## src/rtl/xdisp_scan_pkg.sv

```systemverilog
// -----------------------------------------------------------------------------
// xdisp_scan_pkg
// Shared types and constants for the multiplexed 7-segment display scanner.
//   - nibble_t / seg_t : hex digit and active-low segment vector types
//   - XDISP_BLANK      : full output blank (all segments and dp off)
//   - SEG_BLANK        : segment-only blank used for leading-zero blanking
//   - XSEG_0..XSEG_F   : active-low {g,f,e,d,c,b,a} patterns for hex digits
//   - seg_lookup()     : nibble -> segment pattern
// -----------------------------------------------------------------------------
package xdisp_scan_pkg;

    typedef logic [3:0] nibble_t;
    typedef logic [6:0] seg_t;

    localparam logic [7:0] XDISP_BLANK = 8'hFF;
    localparam seg_t       SEG_BLANK   = 7'h7F;

    // Segment patterns, bit order {g,f,e,d,c,b,a}, 0 = segment lit.
    localparam seg_t XSEG_0 = 7'h40;
    localparam seg_t XSEG_1 = 7'h79;
    localparam seg_t XSEG_2 = 7'h24;
    localparam seg_t XSEG_3 = 7'h30;
    localparam seg_t XSEG_4 = 7'h19;
    localparam seg_t XSEG_5 = 7'h12;
    localparam seg_t XSEG_6 = 7'h02;
    localparam seg_t XSEG_7 = 7'h78;
    localparam seg_t XSEG_8 = 7'h00;
    localparam seg_t XSEG_9 = 7'h10;
    localparam seg_t XSEG_A = 7'h08;
    localparam seg_t XSEG_B = 7'h03;
    localparam seg_t XSEG_C = 7'h46;
    localparam seg_t XSEG_D = 7'h21;
    localparam seg_t XSEG_E = 7'h06;
    localparam seg_t XSEG_F = 7'h0E;

    function automatic seg_t seg_lookup(input nibble_t nib);
        seg_t seg;
        case (nib)
            4'h0:    seg = XSEG_0;
            4'h1:    seg = XSEG_1;
            4'h2:    seg = XSEG_2;
            4'h3:    seg = XSEG_3;
            4'h4:    seg = XSEG_4;
            4'h5:    seg = XSEG_5;
            4'h6:    seg = XSEG_6;
            4'h7:    seg = XSEG_7;
            4'h8:    seg = XSEG_8;
            4'h9:    seg = XSEG_9;
            4'hA:    seg = XSEG_A;
            4'hB:    seg = XSEG_B;
            4'hC:    seg = XSEG_C;
            4'hD:    seg = XSEG_D;
            4'hE:    seg = XSEG_E;
            4'hF:    seg = XSEG_F;
            default: seg = SEG_BLANK;
        endcase
        return seg;
    endfunction

endpackage

```

## src/rtl/xdisp_scan_xseg_dec.sv

```systemverilog
// -----------------------------------------------------------------------------
// xseg_dec
// Combinational hex nibble to active-low 7-segment decoder.
//   nib : in  4  hex digit
//   seg : out 7  segments {g,f,e,d,c,b,a}, 0 = lit
// -----------------------------------------------------------------------------
module xseg_dec
    import xdisp_scan_pkg::*;
(
    input  logic [3:0] nib,
    output logic [6:0] seg
);

    // Table lookup of the segment pattern.
    always_comb begin
        seg = seg_lookup(nib);
    end

endmodule

```

## src/rtl/xdisp_scan.sv

```systemverilog
// -----------------------------------------------------------------------------
// xdisp_scan
// Multiplexed 7-segment display scanner. Software writes a packed hex word
// into a shadow register; it is copied to the active register only at a frame
// boundary so a frame is never torn. Active digits are scanned one at a time,
// each held REFRESH_CNT clock cycles.
//
// Ports
//   clk        in   1           system clock, rising edge
//   rst        in   1           synchronous active-high reset
//   wr_en      in   1           write strobe
//   wr_data    in   4*N_DIGITS  packed nibbles, digit 0 rightmost
//   wr_dp      in   N_DIGITS    decimal point per digit (1 = lit)
//   Disp       out  8           active-low segments {dp,g,f,e,d,c,b,a}
//   Disp_sel   out  N_DIGITS    active-low one-cold digit enables
//   frame_done out  1           pulse after the last digit's slot ends
//
// Configuration macro
//   XDISP_LZ_BLANK_EN : when defined, leading zero digits (other than digit 0)
//                       have their segments blanked; dp is still driven.
// -----------------------------------------------------------------------------
module xdisp_scan
    import xdisp_scan_pkg::*;
#(
    parameter int N_DIGITS    = 4,
    parameter int REFRESH_CNT = 50000,
    parameter int CNT_W       = 16
) (
    input  logic                    clk,
    input  logic                    rst,
    input  logic                    wr_en,
    input  logic [4*N_DIGITS-1:0]   wr_data,
    input  logic [N_DIGITS-1:0]     wr_dp,
    output logic [7:0]              Disp,
    output logic [N_DIGITS-1:0]     Disp_sel,
    output logic                    frame_done
);

    localparam int                IDX_W    = (N_DIGITS > 1) ? $clog2(N_DIGITS) : 1;
    localparam logic [CNT_W-1:0]  CNT_LAST = CNT_W'(REFRESH_CNT - 1);
    localparam logic [IDX_W-1:0]  IDX_LAST = IDX_W'(N_DIGITS - 1);

    logic [CNT_W-1:0]        cnt_q,      cnt_d;
    logic [IDX_W-1:0]        idx_q,      idx_d;
    logic [4*N_DIGITS-1:0]   shd_nib_q,  shd_nib_d;
    logic [N_DIGITS-1:0]     shd_dp_q,   shd_dp_d;
    logic [4*N_DIGITS-1:0]   act_nib_q,  act_nib_d;
    logic [N_DIGITS-1:0]     act_dp_q,   act_dp_d;
    logic                    pend_q,     pend_d;
    logic [7:0]              disp_q,     disp_d;
    logic [N_DIGITS-1:0]     sel_q,      sel_d;
    logic                    fdone_q,    fdone_d;

    logic                    wrap_s;
    logic                    frame_bnd_s;
    logic [3:0]              sel_nib_s;
    logic                    sel_dp_s;
    logic                    sel_lz_s;
    logic [N_DIGITS-1:0]     lz_s;
    logic [6:0]              dec_seg_s;

    // Refresh counter, digit index and frame-boundary detection.
    always_comb begin
        wrap_s      = (cnt_q == CNT_LAST);
        frame_bnd_s = wrap_s && (idx_q == IDX_LAST);
        if (wrap_s) begin
            cnt_d = {CNT_W{1'b0}};
            if (idx_q == IDX_LAST) begin
                idx_d = {IDX_W{1'b0}};
            end else begin
                idx_d = idx_q + IDX_W'(1);
            end
        end else begin
            cnt_d = cnt_q + CNT_W'(1);
            idx_d = idx_q;
        end
    end

    // Shadow / active / pending update. A write landing exactly on the frame
    // boundary goes straight to the active register so it is not held back a
    // whole frame.
    always_comb begin
        shd_nib_d = shd_nib_q;
        shd_dp_d  = shd_dp_q;
        act_nib_d = act_nib_q;
        act_dp_d  = act_dp_q;
        pend_d    = pend_q;
        if (frame_bnd_s) begin
            pend_d = 1'b0;
            if (wr_en) begin
                shd_nib_d = wr_data;
                shd_dp_d  = wr_dp;
                act_nib_d = wr_data;
                act_dp_d  = wr_dp;
            end else if (pend_q) begin
                act_nib_d = shd_nib_q;
                act_dp_d  = shd_dp_q;
            end else begin
                act_nib_d = act_nib_q;
                act_dp_d  = act_dp_q;
            end
        end else if (wr_en) begin
            shd_nib_d = wr_data;
            shd_dp_d  = wr_dp;
            pend_d    = 1'b1;
        end else begin
            pend_d = pend_q;
        end
    end

`ifdef XDISP_LZ_BLANK_EN
    logic lz_run_s;

    // Leading-zero mask: walk down from the top digit while digits stay zero.
    // Digit 0 is never included so a zero value still shows one digit.
    always_comb begin
        lz_run_s = 1'b1;
        lz_s     = {N_DIGITS{1'b0}};
        for (int i = N_DIGITS - 1; i > 0; i--) begin
            lz_run_s = lz_run_s & (act_nib_q[4*i +: 4] == 4'h0);
            lz_s[i]  = lz_run_s;
        end
    end
`else
    assign lz_s = {N_DIGITS{1'b0}};
`endif

    // Select the nibble, dp and blank flag of the currently scanned digit.
    always_comb begin
        sel_nib_s = 4'h0;
        sel_dp_s  = 1'b0;
        sel_lz_s  = 1'b0;
        for (int i = 0; i < N_DIGITS; i++) begin
            if (idx_q == IDX_W'(i)) begin
                sel_nib_s = act_nib_q[4*i +: 4];
                sel_dp_s  = act_dp_q[i];
                sel_lz_s  = lz_s[i];
            end else begin
                sel_nib_s = sel_nib_s;
            end
        end
    end

    xseg_dec u_xseg_dec (
        .nib (sel_nib_s),
        .seg (dec_seg_s)
    );

    // Next values of the registered outputs.
    always_comb begin
        if (sel_lz_s) begin
            disp_d = {~sel_dp_s, SEG_BLANK};
        end else begin
            disp_d = {~sel_dp_s, dec_seg_s};
        end
        for (int i = 0; i < N_DIGITS; i++) begin
            sel_d[i] = (idx_q != IDX_W'(i));
        end
        fdone_d = frame_bnd_s;
    end

    // State and output registers with synchronous reset.
    always_ff @(posedge clk) begin
        if (rst) begin
            cnt_q     <= {CNT_W{1'b0}};
            idx_q     <= {IDX_W{1'b0}};
            shd_nib_q <= {(4*N_DIGITS){1'b0}};
            shd_dp_q  <= {N_DIGITS{1'b0}};
            act_nib_q <= {(4*N_DIGITS){1'b0}};
            act_dp_q  <= {N_DIGITS{1'b0}};
            pend_q    <= 1'b0;
            disp_q    <= XDISP_BLANK;
            sel_q     <= {N_DIGITS{1'b1}};
            fdone_q   <= 1'b0;
        end else begin
            cnt_q     <= cnt_d;
            idx_q     <= idx_d;
            shd_nib_q <= shd_nib_d;
            shd_dp_q  <= shd_dp_d;
            act_nib_q <= act_nib_d;
            act_dp_q  <= act_dp_d;
            pend_q    <= pend_d;
            disp_q    <= disp_d;
            sel_q     <= sel_d;
            fdone_q   <= fdone_d;
        end
    end

    assign Disp       = disp_q;
    assign Disp_sel   = sel_q;
    assign frame_done = fdone_q;

endmodule

```

## config.mk

```make
export PLATFORM = asap7
export DESIGN_NAME = xdisp_scan
export DESIGN_NICKNAME = d
export VERILOG_FILES = /design/src/rtl/xdisp_scan_pkg.sv /design/src/rtl/xdisp_scan_xseg_dec.sv /design/src/rtl/xdisp_scan.sv
export SDC_FILE = /design/constraint.sdc
export NUM_CORES = 1
export LEC_CHECK = 0
export BUFFER_PORTS_ARGS = -buffer_cell BUFx2_ASAP7_75t_R
export CAP_MARGIN = 30
export CORE_AREA = 1.5 1.5 13.8 9.2
export CORNER = BC
export DETAILED_ROUTE_END_ITERATION = 10
export DIE_AREA = 0 0 15.3 10.7
export PLACE_DENSITY = 0.82
export SLEW_MARGIN = 20
export SYNTH_ARGS = -nofsm -noshare
export SYNTH_HDL_FRONTEND = slang
export SYNTH_SLANG_ARGS = --single-unit
```

## constraint.sdc

```tcl
# times in ps, capacitances in fF
create_clock -name clk -period 565 [get_ports clk]
set_input_delay 0 -clock clk [delete_from_list [all_inputs] [get_ports clk]]
set_output_delay 0 -clock clk [all_outputs]
set_load 10 [all_outputs]
```

* Word level (Yosys, flattened, before mapping)
Memory sizes are Yosys's and may differ from the RTL's. A register that Yosys moved wholly into a read port is not among the register bits. Index checks and enable logic that the tools add are counted.
Word-level totals: output and inout bits 13, memories kept 1, word-level logic and storage cells 41, flip-flop bits (word level) 72, ROM bits 112, bits of input ports 23
Memory list:
- (no name shown) | words 16, bits a word 7, read ports 1, clocked after memory_dff 1, write ports 0, line xdisp_scan_pkg.sv:38 | case (nib)
Operators by class: eq/ne operators 7, add/sub/neg operators 2, reduce and logical (&&, ||, !) cells 7, mux-type cells 13, bitwise operators 1
Operator list (number):
- $mux 16 | 2
- $mux 4 | 6
- $add 16x1->16 const B | 1
- $eq 16x16->1 const B | 1
- $eq 2x2->1 const B | 2
- $mux 1 | 4
- $ne 2x2->1 const B | 2
- $reduce_bool 2->1 | 2
- $reduce_or 2->1 | 2
- $add 2x1->2 const B | 1
- $eq 2x1->1 const B | 1
- $logic_not 2->1 | 1
- $mux 2 | 1
- $ne 2x1->1 const B | 1
- $reduce_and 2->1 | 1
- $logic_and 1x1->1 | 1
- $not 1->1 | 1

* Longest topological paths before layout
Gate-level depths: netlist of the first run.
depth after elaboration 6, mapped depth 7, mapped depth without buffers 5

* By module
Synthesis of the first run repeated with hierarchy kept, for this count alone.
Second synthesis, totals: cell total of the unflattened synthesis 383, area total of the unflattened synthesis 50.549 um2
Modules (own cells, without submodules):
- xdisp_scan | cells each 351, area an instance 47.385 um2, times used 1
- xseg_dec | cells each 32, area an instance 3.164 um2, times used 1

* Least setup slack after synthesis of the first run
No wires, ideal clock.
kind register -> register, start point reg cnt_q[0], end point reg cnt_q[15], buffers on the path 0, data required time 550.1 ps, cell stages (with the launch flop) 6, arrival time 201.9 ps, library setup time 14.9 ps, path slack 348.2 ps, path through DFFHQNx1 -> OR5x1 -> OR3x1 -> OR5x1 -> XOR2x2 -> AND2x4
Between the ends: word-level cells in the longest chain between the ends 2
RTL lines:
- from (decl) | line xdisp_scan.sv:43 | logic [CNT_W-1:0] cnt_q, cnt_d;
- from (signal assigned) | line xdisp_scan.sv:165 | cnt_q <= {CNT_W{1'b0}};
- from (signal assigned) | line xdisp_scan.sv:176 | cnt_q <= cnt_d;
- parallel branches: the longest is 2 deep, another holds $add 16x1->16
Parallel ways; which one is timed is not known. A chain may end at the register's enable or synchronous reset.

* Worst setup path in the final report of the first run
start point reg idx_q[0], end point reg disp_q[2] (netlist: Disp[2])
Between the ends: word-level cells in the longest chain between the ends 5
RTL lines:
- from (decl) | line xdisp_scan.sv:44 | logic [IDX_W-1:0] idx_q, idx_d;
- from (signal assigned) | line xdisp_scan.sv:166 | idx_q <= {IDX_W{1'b0}};
- from (signal assigned) | line xdisp_scan.sv:177 | idx_q <= idx_d;
- $logic_not 2->1 | line xdisp_scan.sv:134 | if (idx_q == IDX_W'(i)) begin
- $mux 4 (3 in a row) | line xdisp_scan.sv:134
- $mux 4 * | line xdisp_scan.sv:134
- to (decl) | line xdisp_scan.sv:50 | logic [7:0] disp_q, disp_d;
Mark *: on every way between the ends. The rest lies on a longest branch, timed or not.

==> flow_metrics.py, run 1 <==
metrics = {
    "status": {
        "outcome": "finished clean",
    },
    "routing": {
        "first_pass_iters": 4,
        "m2Wirelength_um": 382,
        "num_vias": 3268,
        "dr_wl_m4_um": 76,
        "wl_per_cell_um": 1.70,
        "viasPerCell": 6.59,
        "wl_m3_um": 364,
        "drc": 0,
        "drt_iter0_drc": 98,
        "routed_wl_um": 843,
        "ant_nets": 0,
    },
    "global_route": {
        "grt_max_degree": 43,
        "grt_pass1_wl_um": 1400,
        "grt_use_total_pct": 6.62,
        "grt-ovfl-total": 0,
        "grt_pass1_vias": 3058,
    },
    "finish": {
        "area_delta_synth_final_pct": 15.6,
        "drive_gt1_share_pct": 47.3,
        "antennaDiodeCount": 0,
        "fin_nets": 459,
        "post-route-util_pct": 61.1,
    },
    "floorplan": {
        "dieArea_sq_um": 164,
        "die_x_um": 15.3,
        "io_pins": 36,
        "start_util_pct": 52.8,
        "rows": 28,
        "fp.coreArea_sq_um": 92.7,
        "die_h_um": 10.7,
    },
    "critical_path": {
        "worstPathMaxFanout": 20,
        "rr_endpoint": "Disp[2]$_SDFF_PP1_",
        "crit_path_end_kind": "register",
        "r2r_setup_slack_ps": 296,
        "required_ps": 604,
        "reg2regPathDepth": 5,
        "r2r_start": "idx_q[0]$_SDFFE_PP0P_",
        "cp-start-kind": "register",
        "cp_data_arrival_time_ps": 308,
        "path_class": "reg2reg",
    },
    "sta": {
        "setup_viol": 0,
        "clock.fmax_mhz": 3710,
        "slew_violations": 0,
        "final.setup_skew_ps": 2.45,
        "post-route-min-period_ps": 269,
        "finalCritPeriodShare_pct": 47.7,
        "rsz0062_at_grt": "false",
        "max_slew_margin_pct": 59.5,
        "timing.final.ws_setup_ps": 296,
        "worst_slew_pin_slew_ps": 130,
        "finalHoldViolations": 0,
        "setup_tns_ps": 0,
    },
    "logic_synthesis": {
        "yosysTopAreaCell": "DFFHQNx1",
        "synth_top_area_share_pct": 42.9,
        "yosysMostFrequentCell": "DFFHQNx1",
        "synth_top_flop_cell": "DFFHQNx1",
        "synth.ff_latch_count": 72,
        "yosysSeqAreaShare_pct": 42.9,
        "netlist_instances": 365,
        "synth_cell_type_count": 29,
        "yosys-top-cells-area": "DFFHQNx1, NAND2x1, OA211x2",
        "synthesis.nets": 388,
        "synthTopCellsByCount": "DFFHQNx1, INVx1, NAND2x1",
        "synth_area_sq_um": 49.0,
        "synth-async-reset-ratio_pct": 0,
        "yosysWarnings": 2,
        "synth.avg_cell_area_sq_um": 0.134,
    },
    "clock_network": {
        "post_cts.repair.setup_buffers": 0,
        "cts_tree": "built",
        "cts_max_level": 3,
        "cts_buffer_depth": 2,
        "clock_latency_ps": 47,
        "cts.root.buffer_cell": "BUFx4",
        "clkSlewWorstSetupHoldPaths_ps": 16,
        "cts_resized": 0,
        "cts_made_buffers": 9,
        "cts_sinks": 72,
        "hold_buffers": 63,
    },
    "placement": {
        "dp_slack_ps": 293,
        "io_buffers": 35,
        "hpwlAfterDp_um": 569,
        "gp_congestion": 0.507,
    },
    "hold_path": {
        "min_path_type": "in2reg",
        "holdPathStages": 5,
        "min-delay-start": "rst",
        "min_to": "cnt_q[1]$_SDFF_PP0_",
    },
    "pwr": {
        "max-vdd-ir-drop_mv": 1.23,
        "total_power_mw": 0.371,
        "power_density_nw_per_um2": 6550,
        "power_leakage_nw": 35.7,
    },
    "flow_run": {
        "max-cap-violations": 0,
    },
}
==> layout make-up <==
class	instances	area, sq um
sequential	72	21.0
tap	56	1.63
clock buffer	13	1.53
timing repair buffer	101	7.64
multi-input combinational	210	22.8
fill	466	36.1
inverter	42	1.84
clock inverter	2	0.146
==> registers in the layout, summed over array words and instances, names as in the netlist <==
register / cells
frame_done: 1
cnt_q: 16
shd_dp_q: 4
act_nib_q: 16
idx_q: 2
pend_q: 1
Disp_sel: 4
Disp: 8
shd_nib_q: 16
act_dp_q: 4
==> critical path, cell delays in order (launching register included) <==
cell,delay (ps)
DFFHQNx1,78
INVx1,70
AOI211x1,40
OR4x1,39
OAI21x1,10
AO221x1,22
==> power breakdown <==
| part | switching, mW | leakage [nW] | internal (mW) |
|---|---|---|---|
| registers | 0.00317 | 11.5 | 0.196 |
| clock network | 0.0660 | 1.33 | 0.0680 |
| logic | 0.0167 | 22.9 | 0.0206 |
==> layout by cell type, fill, tap and decap left out, types with 3 or more instances in the layout <==
| cell | count |
|---|---|
| AND3x1 | 28 |
| OR4x1 | 9 |
| AND2x2 | 12 |
| BUFx2 | 100 |
| OR2x2 | 6 |
| AND3x2 | 9 |
| DFFHQNx1 | 72 |
| INVx1 | 42 |
| OR5x1 | 4 |
| AO21x1 | 3 |
| OAI21x1 | 4 |
| AO221x1 | 5 |
| OR3x1 | 10 |
| AOI211x1 | 6 |
| NAND2x1 | 42 |
| AO21x2 | 20 |
| OA211x2 | 29 |
| BUFx4 | 9 |
| AND4x1 | 3 |
| AO211x2 | 9 |
==> cells by family after synthesis <==
| family | Yosys count | share of synthesized area (%) |
|---|---|---|
| fa+ha+maj | 1 | 0.268 |
| buf+inv | 83 | 10.5 |
| flops | 72 | 42.9 |
| compound gates | 78 | 21.0 |
| simple gates | 128 | 24.4 |
| xor+xnor | 3 | 0.982 |
==> worst max-delay path by stage <==
stage,start,end,slack (ps)
2_1_floorplan,cnt_q[0]$_SDFF_PP0_,cnt_q[15]$_SDFF_PP0_,348
3_3_place_gp,idx_q[0]$_SDFFE_PP0P_,Disp[0]$_SDFF_PP1_,302
3_5_place_dp,idx_q[0]$_SDFFE_PP0P_,Disp[0]$_SDFF_PP1_,293
4_1_cts,idx_q[0]$_SDFFE_PP0P_,Disp[2]$_SDFF_PP1_,297
5_1_grt,idx_q[0]$_SDFFE_PP0P_,Disp[2]$_SDFF_PP1_,284
6_report,idx_q[0]$_SDFFE_PP0P_,Disp[2]$_SDFF_PP1_,296
==> through the flow <==
| step | instances | cell area (sq um) | hold WS (ps) |
|---|---|---|---|
| CTS | 496 | 56.6 | 5.07 |
| floorplan | 365 | 49.0 | 8.49 |
| global route | 496 | 56.6 | 3.92 |
| detailed placement | 418 | 50.3 | 23.5 |
| global placement | 416 | 49.9 | 23.4 |
| finish | 496 | 56.6 | 5.57 |
==> routing by layer <==
| metal | share of wire [%] | track usage, % | vias up |
|---|---|---|---|
| M7 | 0 | 0 | - |
| M6 | 0 | 0 | 0 |
| M5 | 2.3 | 1.81 | 0 |
| M4 | 9.0 | 3.22 | 17 |
| M3 | 43 | 11.2 | 157 |
| M2 | 45 | 16.2 | 1721 |
| M1 | - | - | 1373 |
No activity file was read; power rests on OpenSTA's default activity.
==> run 2: changes to the inputs <==
Settings changed: ABC_AREA from default to 1, CORE_AREA 1.5 1.5 13.8 9.2 to 1.5 1.5 14.8 9.7, DIE_AREA 0 0 15.3 10.7 to 0 0 16.3 11.2, PLACE_DENSITY 0.82 to 0.84.
Clock period 565 ps to 240 ps, I/O delays scaled along.
==> run 2 against run 1 <==
  * Setup slack got worse by 280 ps
  * Sequential share of layout area decreased by 4.9 points
  * Sequential power is 130% higher
  * Cell count increased by 21%
  * Count of clock-buffer cells in the layout rose by 3
  * Clock skew grew 0.29 ps
  * Via count grew 14%
  * Combinational power rose to 2.9 times the previous value
  * Area after synthesis grew 14%
  * Critical path type unchanged
  * Largest cell class unchanged
==> flow_metrics.py, run 2 <==
metrics = {
    "status": {
        "outcome": "finished clean",
    },
    "critical_path": {
        "cpPeakStageDelay_ps": 61,
        "crit_buf_inv": 2,
        "cp-start-kind": "register",
        "required_ps": 281,
        "slowest_stage": "DFFHQNx1",
        "r2r_start": "idx_q[1]$_SDFFE_PP0P_",
        "startpoint": "idx_q[1]$_SDFFE_PP0P_",
        "crit_chain": "NOR2x2 > AND2x4 > INVx2 > OAI21x1 > NAND2x1 > INVx2 > OAI21x1 > NAND2x1 > NAND2x2",
        "reg2regPathDepth": 9,
        "worstPathMaxFanout": 10,
        "cp_top_family": "simple AND/OR/NAND/NOR gates",
        "path_class": "reg2reg",
        "cp_data_arrival_time_ps": 263,
        "path_depth": 9,
        "crit_path_end_kind": "register",
    },
    "clock_network": {
        "cts.root.buffer_cell": "BUFx4",
        "cts_resized": 0,
        "cts_buffer_depth": 2,
        "cts_tree": "built",
        "cts_made_buffers": 9,
        "post_cts.repair.setup_buffers": 0,
        "clock_latency_ps": 46,
        "clkSlewWorstSetupHoldPaths_ps": 17,
        "cts_sinks": 72,
        "cts_max_level": 3,
    },
    "placement": {
        "hpwlAfterDp_um": 690,
        "place_area_sq_um": 59.2,
        "gp_congestion": 0.529,
        "io_buffers": 35,
        "placedCellCount": 534,
    },
    "flow_run": {
        "max-cap-violations": 0,
    },
    "finish": {
        "layout_commonest_cell": "BUFx2",
        "final.fill_count": 524,
        "final_cells": 602,
        "fin_nets": 562,
        "seqCellArea_sq_um": 21.0,
        "postLayoutCellArea_sq_um": 65.3,
        "antennaDiodeCount": 0,
        "reg_top3": "act_nib_q x16, cnt_q x16, shd_nib_q x16",
        "final_cell_mix": "BUFx2, INVx1, DFFHQNx1",
        "multi_input_area_sq_um": 29.0,
        "area_delta_synth_final_pct": 17.1,
        "drive_gt1_share_pct": 29.2,
    },
    "floorplan": {
        "rows": 29,
        "start_util_pct": 53.6,
        "io_pins": 36,
        "fp.coreArea_sq_um": 104,
        "die_x_um": 16.3,
        "die_h_um": 11.2,
        "dieArea_sq_um": 183,
    },
    "logic_synthesis": {
        "synth_cell_type_count": 27,
        "synthesis.nets": 475,
        "yosysMostFrequentCell": "INVx1",
        "synth_top_area_share_pct": 37.6,
        "synth_area_sq_um": 55.8,
        "synth.avg_cell_area_sq_um": 0.123,
        "yosysTopAreaCell": "DFFHQNx1",
        "yosysWarnings": 2,
        "yosysSeqAreaShare_pct": 37.6,
        "netlist_instances": 452,
        "synth-async-reset-ratio_pct": 0,
        "yosys-top-cells-area": "DFFHQNx1, NAND2x1, NOR2x1",
        "synth_top_flop_cell": "DFFHQNx1",
        "synthTopCellsByCount": "INVx1, DFFHQNx1, NAND2x1",
        "synth.ff_latch_count": 72,
    },
    "global_route": {
        "grt_pass1_vias": 3574,
        "grt_max_degree": 48,
        "grt_use_total_pct": 6.69,
        "grt-ovfl-total": 0,
        "grt_pass1_wl_um": 1600,
    },
    "sta": {
        "holdWs_ps": 1.41,
        "rsz0062_at_grt": "false",
        "final.setup_skew_ps": 2.73,
        "clock.fmax_mhz": 4500,
        "finalHoldViolations": 0,
        "setup_viol": 0,
        "finalCritPeriodShare_pct": 92.6,
        "max_slew_margin_pct": 72.7,
        "worst_slew_pin_slew_ps": 87.4,
        "slew_violations": 0,
        "setup_tns_ps": 0,
        "post-route-min-period_ps": 222,
    },
    "routing": {
        "first_pass_iters": 3,
        "num_vias": 3726,
        "drc": 0,
        "drt_iter0_drc": 64,
        "routed_wl_um": 946,
        "ant_nets": 0,
        "wl_per_cell_um": 1.57,
        "viasPerCell": 6.19,
    },
    "pwr": {
        "power_density_nw_per_um2": 14500,
        "max-vdd-ir-drop_mv": 4.11,
        "power_leakage_nw": 41.0,
    },
    "hold_path": {
        "min-delay-start": "wr_data[13]",
        "holdPathStages": 6,
        "min_path_type": "in2reg",
    },
}
-- run 2: changes by cell type after synthesis, moves of 16 or more --
cell	previous run	this run
OAI21x1	4	30
AND3x1	28	12
NOR2x1	2	51
BUFx2	35	16
INVx1	42	81
OA211x2	29	0
NAND2x1	42	60
AO21x2	20	0
NAND3x1	0	25
AOI21x1	1	37
OA21x2	0	27
-- run 2: report_power, final --
group	leakage, nW	internal (mW)	switching, mW
registers	11.5	0.460	0.00429
clock network	1.72	0.213	0.160
logic	27.8	0.0467	0.0633
-- run 2: metal layers --
layer  wire [um]  GRT usage [%]  vias up
M4            97           2.97       17
M2           429           16.8     1956
M1             -              -     1577
M3           405           11.6      176
M7             0              0        -
M6             0              0        0
M5            13           1.37        0
-- run 2: cell type report --
class / instances / area share [%]
Clock buffer: 16 / 3.19
Inverter: 88 / 6.16
Multi-Input combinational cell: 272 / 44.4
Sequential cell: 72 / 32.2
Tap cell: 58 / 2.59
Timing Repair Buffer: 96 / 11.5
-- run 2: final timing paths --
kind,end,slack [ps]
max reg2reg,Disp[3]$_SDFF_PP1_,18
min reg2reg,cnt_q[0]$_SDFF_PP0_,45
min,shd_nib_q[13]$_SDFFE_PP0P_,1
max,Disp[3]$_SDFF_PP1_,18
-- run 2: repair_timing --
action                     CTS  global route
hold endpoints to repair    43             5
hold buffers                50             1
setup endpoints to repair    0             0
-- run 2: tightest hold or removal path, stage by stage --
cell and delay, ps:
BUFx2 10, BUFx2 12, BUFx2 12, NAND2x1 6, OA21x2 14, NOR2x1 7
-- run 2: kinds of logic after synthesis --
family                    Yosys count  share of synthesized area [%]
AOI/OAI and AO/OA                 108                           21.5
xor gates and xnor gates            4                           1.15
buffers and inverters             108                           10.4
DFF                                72                           37.6
and+or+nand+nor                   160                           29.4
-- run 2: per-stage QoR --
| step | util, % | power, mW | setup WS [ps] |
|---|---|---|---|
| 6_report | 62.8 | 0.947 | 17.7 |
| 3_3_place_gp | 56.9 | 0.570 | 19.5 |
| 5_1_grt | 62.8 | 0.967 | 11.0 |
| 2_1_floorplan | - | 0.554 | 35.2 |
| 3_5_place_dp | 56.9 | 0.571 | 14.3 |
| 4_1_cts | 62.4 | 0.948 | 18.0 |
==> run 3: changes to the inputs <==
Settings changed: ABC_AREA 1 to default, CORE_AREA 1.5 1.5 14.8 9.7 to 1.5 1.5 14.1 9.3, DIE_AREA 0 0 16.3 11.2 to 0 0 15.6 10.8, PLACE_DENSITY 0.84 to 0.83.
==> run 3 against run 2 <==
  * Combinational power decreased by 22%
  * Largest power group unchanged
  * Clock skew increased by 0.53 ps
  * Critical path depth decreased by 3
  * Critical endpoint is now act_nib_q[11]$_SDFFE_PP0P_
  * Wire length decreased by 8.5%
  * Maximum frequency increased by 0.51%
  * Via count decreased by 9.6%
==> flow_metrics.py, run 3 (synthesis gave the netlist of run 1 again) <==
metrics = {
    "critical_path": {
        "crit_buf_inv": 1,
        "cp_common_cell": "OR4x1",
        "cp_top_family": "simple AND/OR/NAND/NOR gates",
        "crit_chain": "OR4x1 > OR4x1 > OR5x1 > BUFx3 > AND3x1 > AO21x2",
        "required_ps": 286,
        "path_class": "reg2reg",
        "worstPathMaxFanout": 20,
        "cp_data_arrival_time_ps": 267,
        "cp-start-kind": "register",
        "cpPeakStageDelay_ps": 53,
        "crit_path_end_kind": "register",
        "slowest_stage": "DFFHQNx1",
    },
    "routing": {
        "drc": 0,
        "wl_per_cell_um": 1.73,
        "routed_wl_um": 866,
        "drt_iter0_drc": 112,
        "first_pass_iters": 4,
        "viasPerCell": 6.72,
        "num_vias": 3367,
        "ant_nets": 0,
    },
    "clock_network": {
        "cts_made_buffers": 9,
        "cts_max_level": 3,
        "cts_tree": "built",
        "cts_sinks": 72,
        "cts_buffer_depth": 2,
        "clock_latency_ps": 47,
        "cts.root.buffer_cell": "BUFx4",
        "post_cts.repair.setup_buffers": 0,
        "clkSlewWorstSetupHoldPaths_ps": 18,
    },
    "sta": {
        "clock.fmax_mhz": 4520,
        "finalCritPeriodShare_pct": 92.1,
        "rsz0062_at_grt": "false",
        "slew_violations": 0,
        "setup_tns_ps": 0,
        "setup_viol": 0,
        "worst_slew_pin_slew_ps": 106,
        "finalHoldViolations": 0,
        "final.setup_skew_ps": 3.27,
        "max_slew_margin_pct": 66.9,
        "holdWs_ps": 1.46,
        "post-route-min-period_ps": 221,
    },
    "flow_run": {
        "max-cap-violations": 0,
    },
    "floorplan": {
        "die_x_um": 15.6,
        "die_h_um": 10.8,
        "fp.coreArea_sq_um": 95.1,
        "rows": 28,
        "io_pins": 36,
        "dieArea_sq_um": 168,
        "start_util_pct": 51.5,
    },
    "finish": {
        "final.fill_count": 462,
        "reg_top3": "act_nib_q x16, cnt_q x16, shd_nib_q x16",
        "post-route-util_pct": 60.1,
        "antennaDiodeCount": 0,
        "fin_nets": 463,
        "layout_commonest_cell": "BUFx2",
        "area_delta_synth_final_pct": 16.8,
        "drive_gt1_share_pct": 47.9,
        "seqCellArea_sq_um": 21.0,
        "final_cell_mix": "BUFx2, DFFHQNx1, INVx1, NAND2x1, OA211x2",
        "multi_input_area_sq_um": 22.8,
    },
    "global_route": {
        "grt-ovfl-total": 0,
        "grt.m3_usage_pct": 11.2,
        "grt_max_degree": 50,
        "top_usage_layer": "M2",
        "grt_use_m4_pct": 3.13,
        "grt_use_total_pct": 6.56,
        "grt_pass1_vias": 3119,
        "use_m2_pct": 16.1,
        "grt_pass1_wl_um": 1420,
    },
    "placement": {
        "gp_congestion": 0.518,
        "hpwlAfterDp_um": 574,
        "io_buffers": 35,
    },
    "status": {
        "outcome": "finished clean",
    },
    "pwr": {
        "power_leakage_nw": 36.6,
        "power_density_nw_per_um2": 16400,
        "max-vdd-ir-drop_mv": 3.66,
    },
    "hold_path": {
        "min_path_type": "in2reg",
    },
}
run 3: power by group:
group | leakage, nW | switching (mW) | internal (mW)
Sequential | 11.5 | 0.00754 | 0.462
Clock | 1.82 | 0.166 | 0.216
Combinational | 23.4 | 0.0398 | 0.0461
run 3: routing by layer:
layer | part of all wire [%] | routed length [um]
M2 | 46 | 396
M3 | 43 | 374
M4 | 9.1 | 79
M5 | 1.8 | 16
M6 | 0 | 0
M7 | 0 | 0
run 3: worst paths after layout:
kind | end | slack [ps] | cells past startpoint | startpoint
max reg2reg | act_nib_q[11]$_SDFFE_PP0P_ | 19 | 6 | cnt_q[0]$_SDFF_PP0_
max | act_nib_q[11]$_SDFFE_PP0P_ | 19 | 6 | cnt_q[0]$_SDFF_PP0_
min reg2reg | cnt_q[3]$_SDFF_PP0_ | 49 | 2 | cnt_q[3]$_SDFF_PP0_
min | Disp[5]$_SDFF_PP1_ | 1 | 4 | rst
run 3: through the flow:
stage / setup WS [ps] / cells / area (sq um) / power [mW]
after detailed placement: 21.5 / 423 / 50.5 / 0.546
after floorplan: 23.2 / 365 / 49.0 / 0.542
after global placement: 25.6 / 423 / 50.5 / 0.545
after CTS: 22.4 / 501 / 57.2 / 0.939
final: 18.9 / 501 / 57.2 / 0.937
after global routing: 16.2 / 501 / 57.2 / 0.957
run 3: what timing repair did:
action                    CTS  global route
resized for setup           0             0
hold endpoints to repair   52             0
hold buffers               62             0
run 3: area by class of cell:
cell class	count	share of cell area, %
multi-input cells	210	39.9
flip-flops and latches	72	36.7
repair buffers	105	13.6
clock buffers	14	3.44
inverters	42	3.21
well taps	56	2.85
clock inverters	2	0.306
run 3: worst register-to-register path, delay by kind of cell, from the launching register on:
| family | cells | stage delay (ps) |
|---|---|---|
| DFF | 1 | 53 |
| and+or+nand+nor | 4 | 124 |
| buffers and inverters | 1 | 24 |
| AOI/OAI and AO/OA | 1 | 18 |
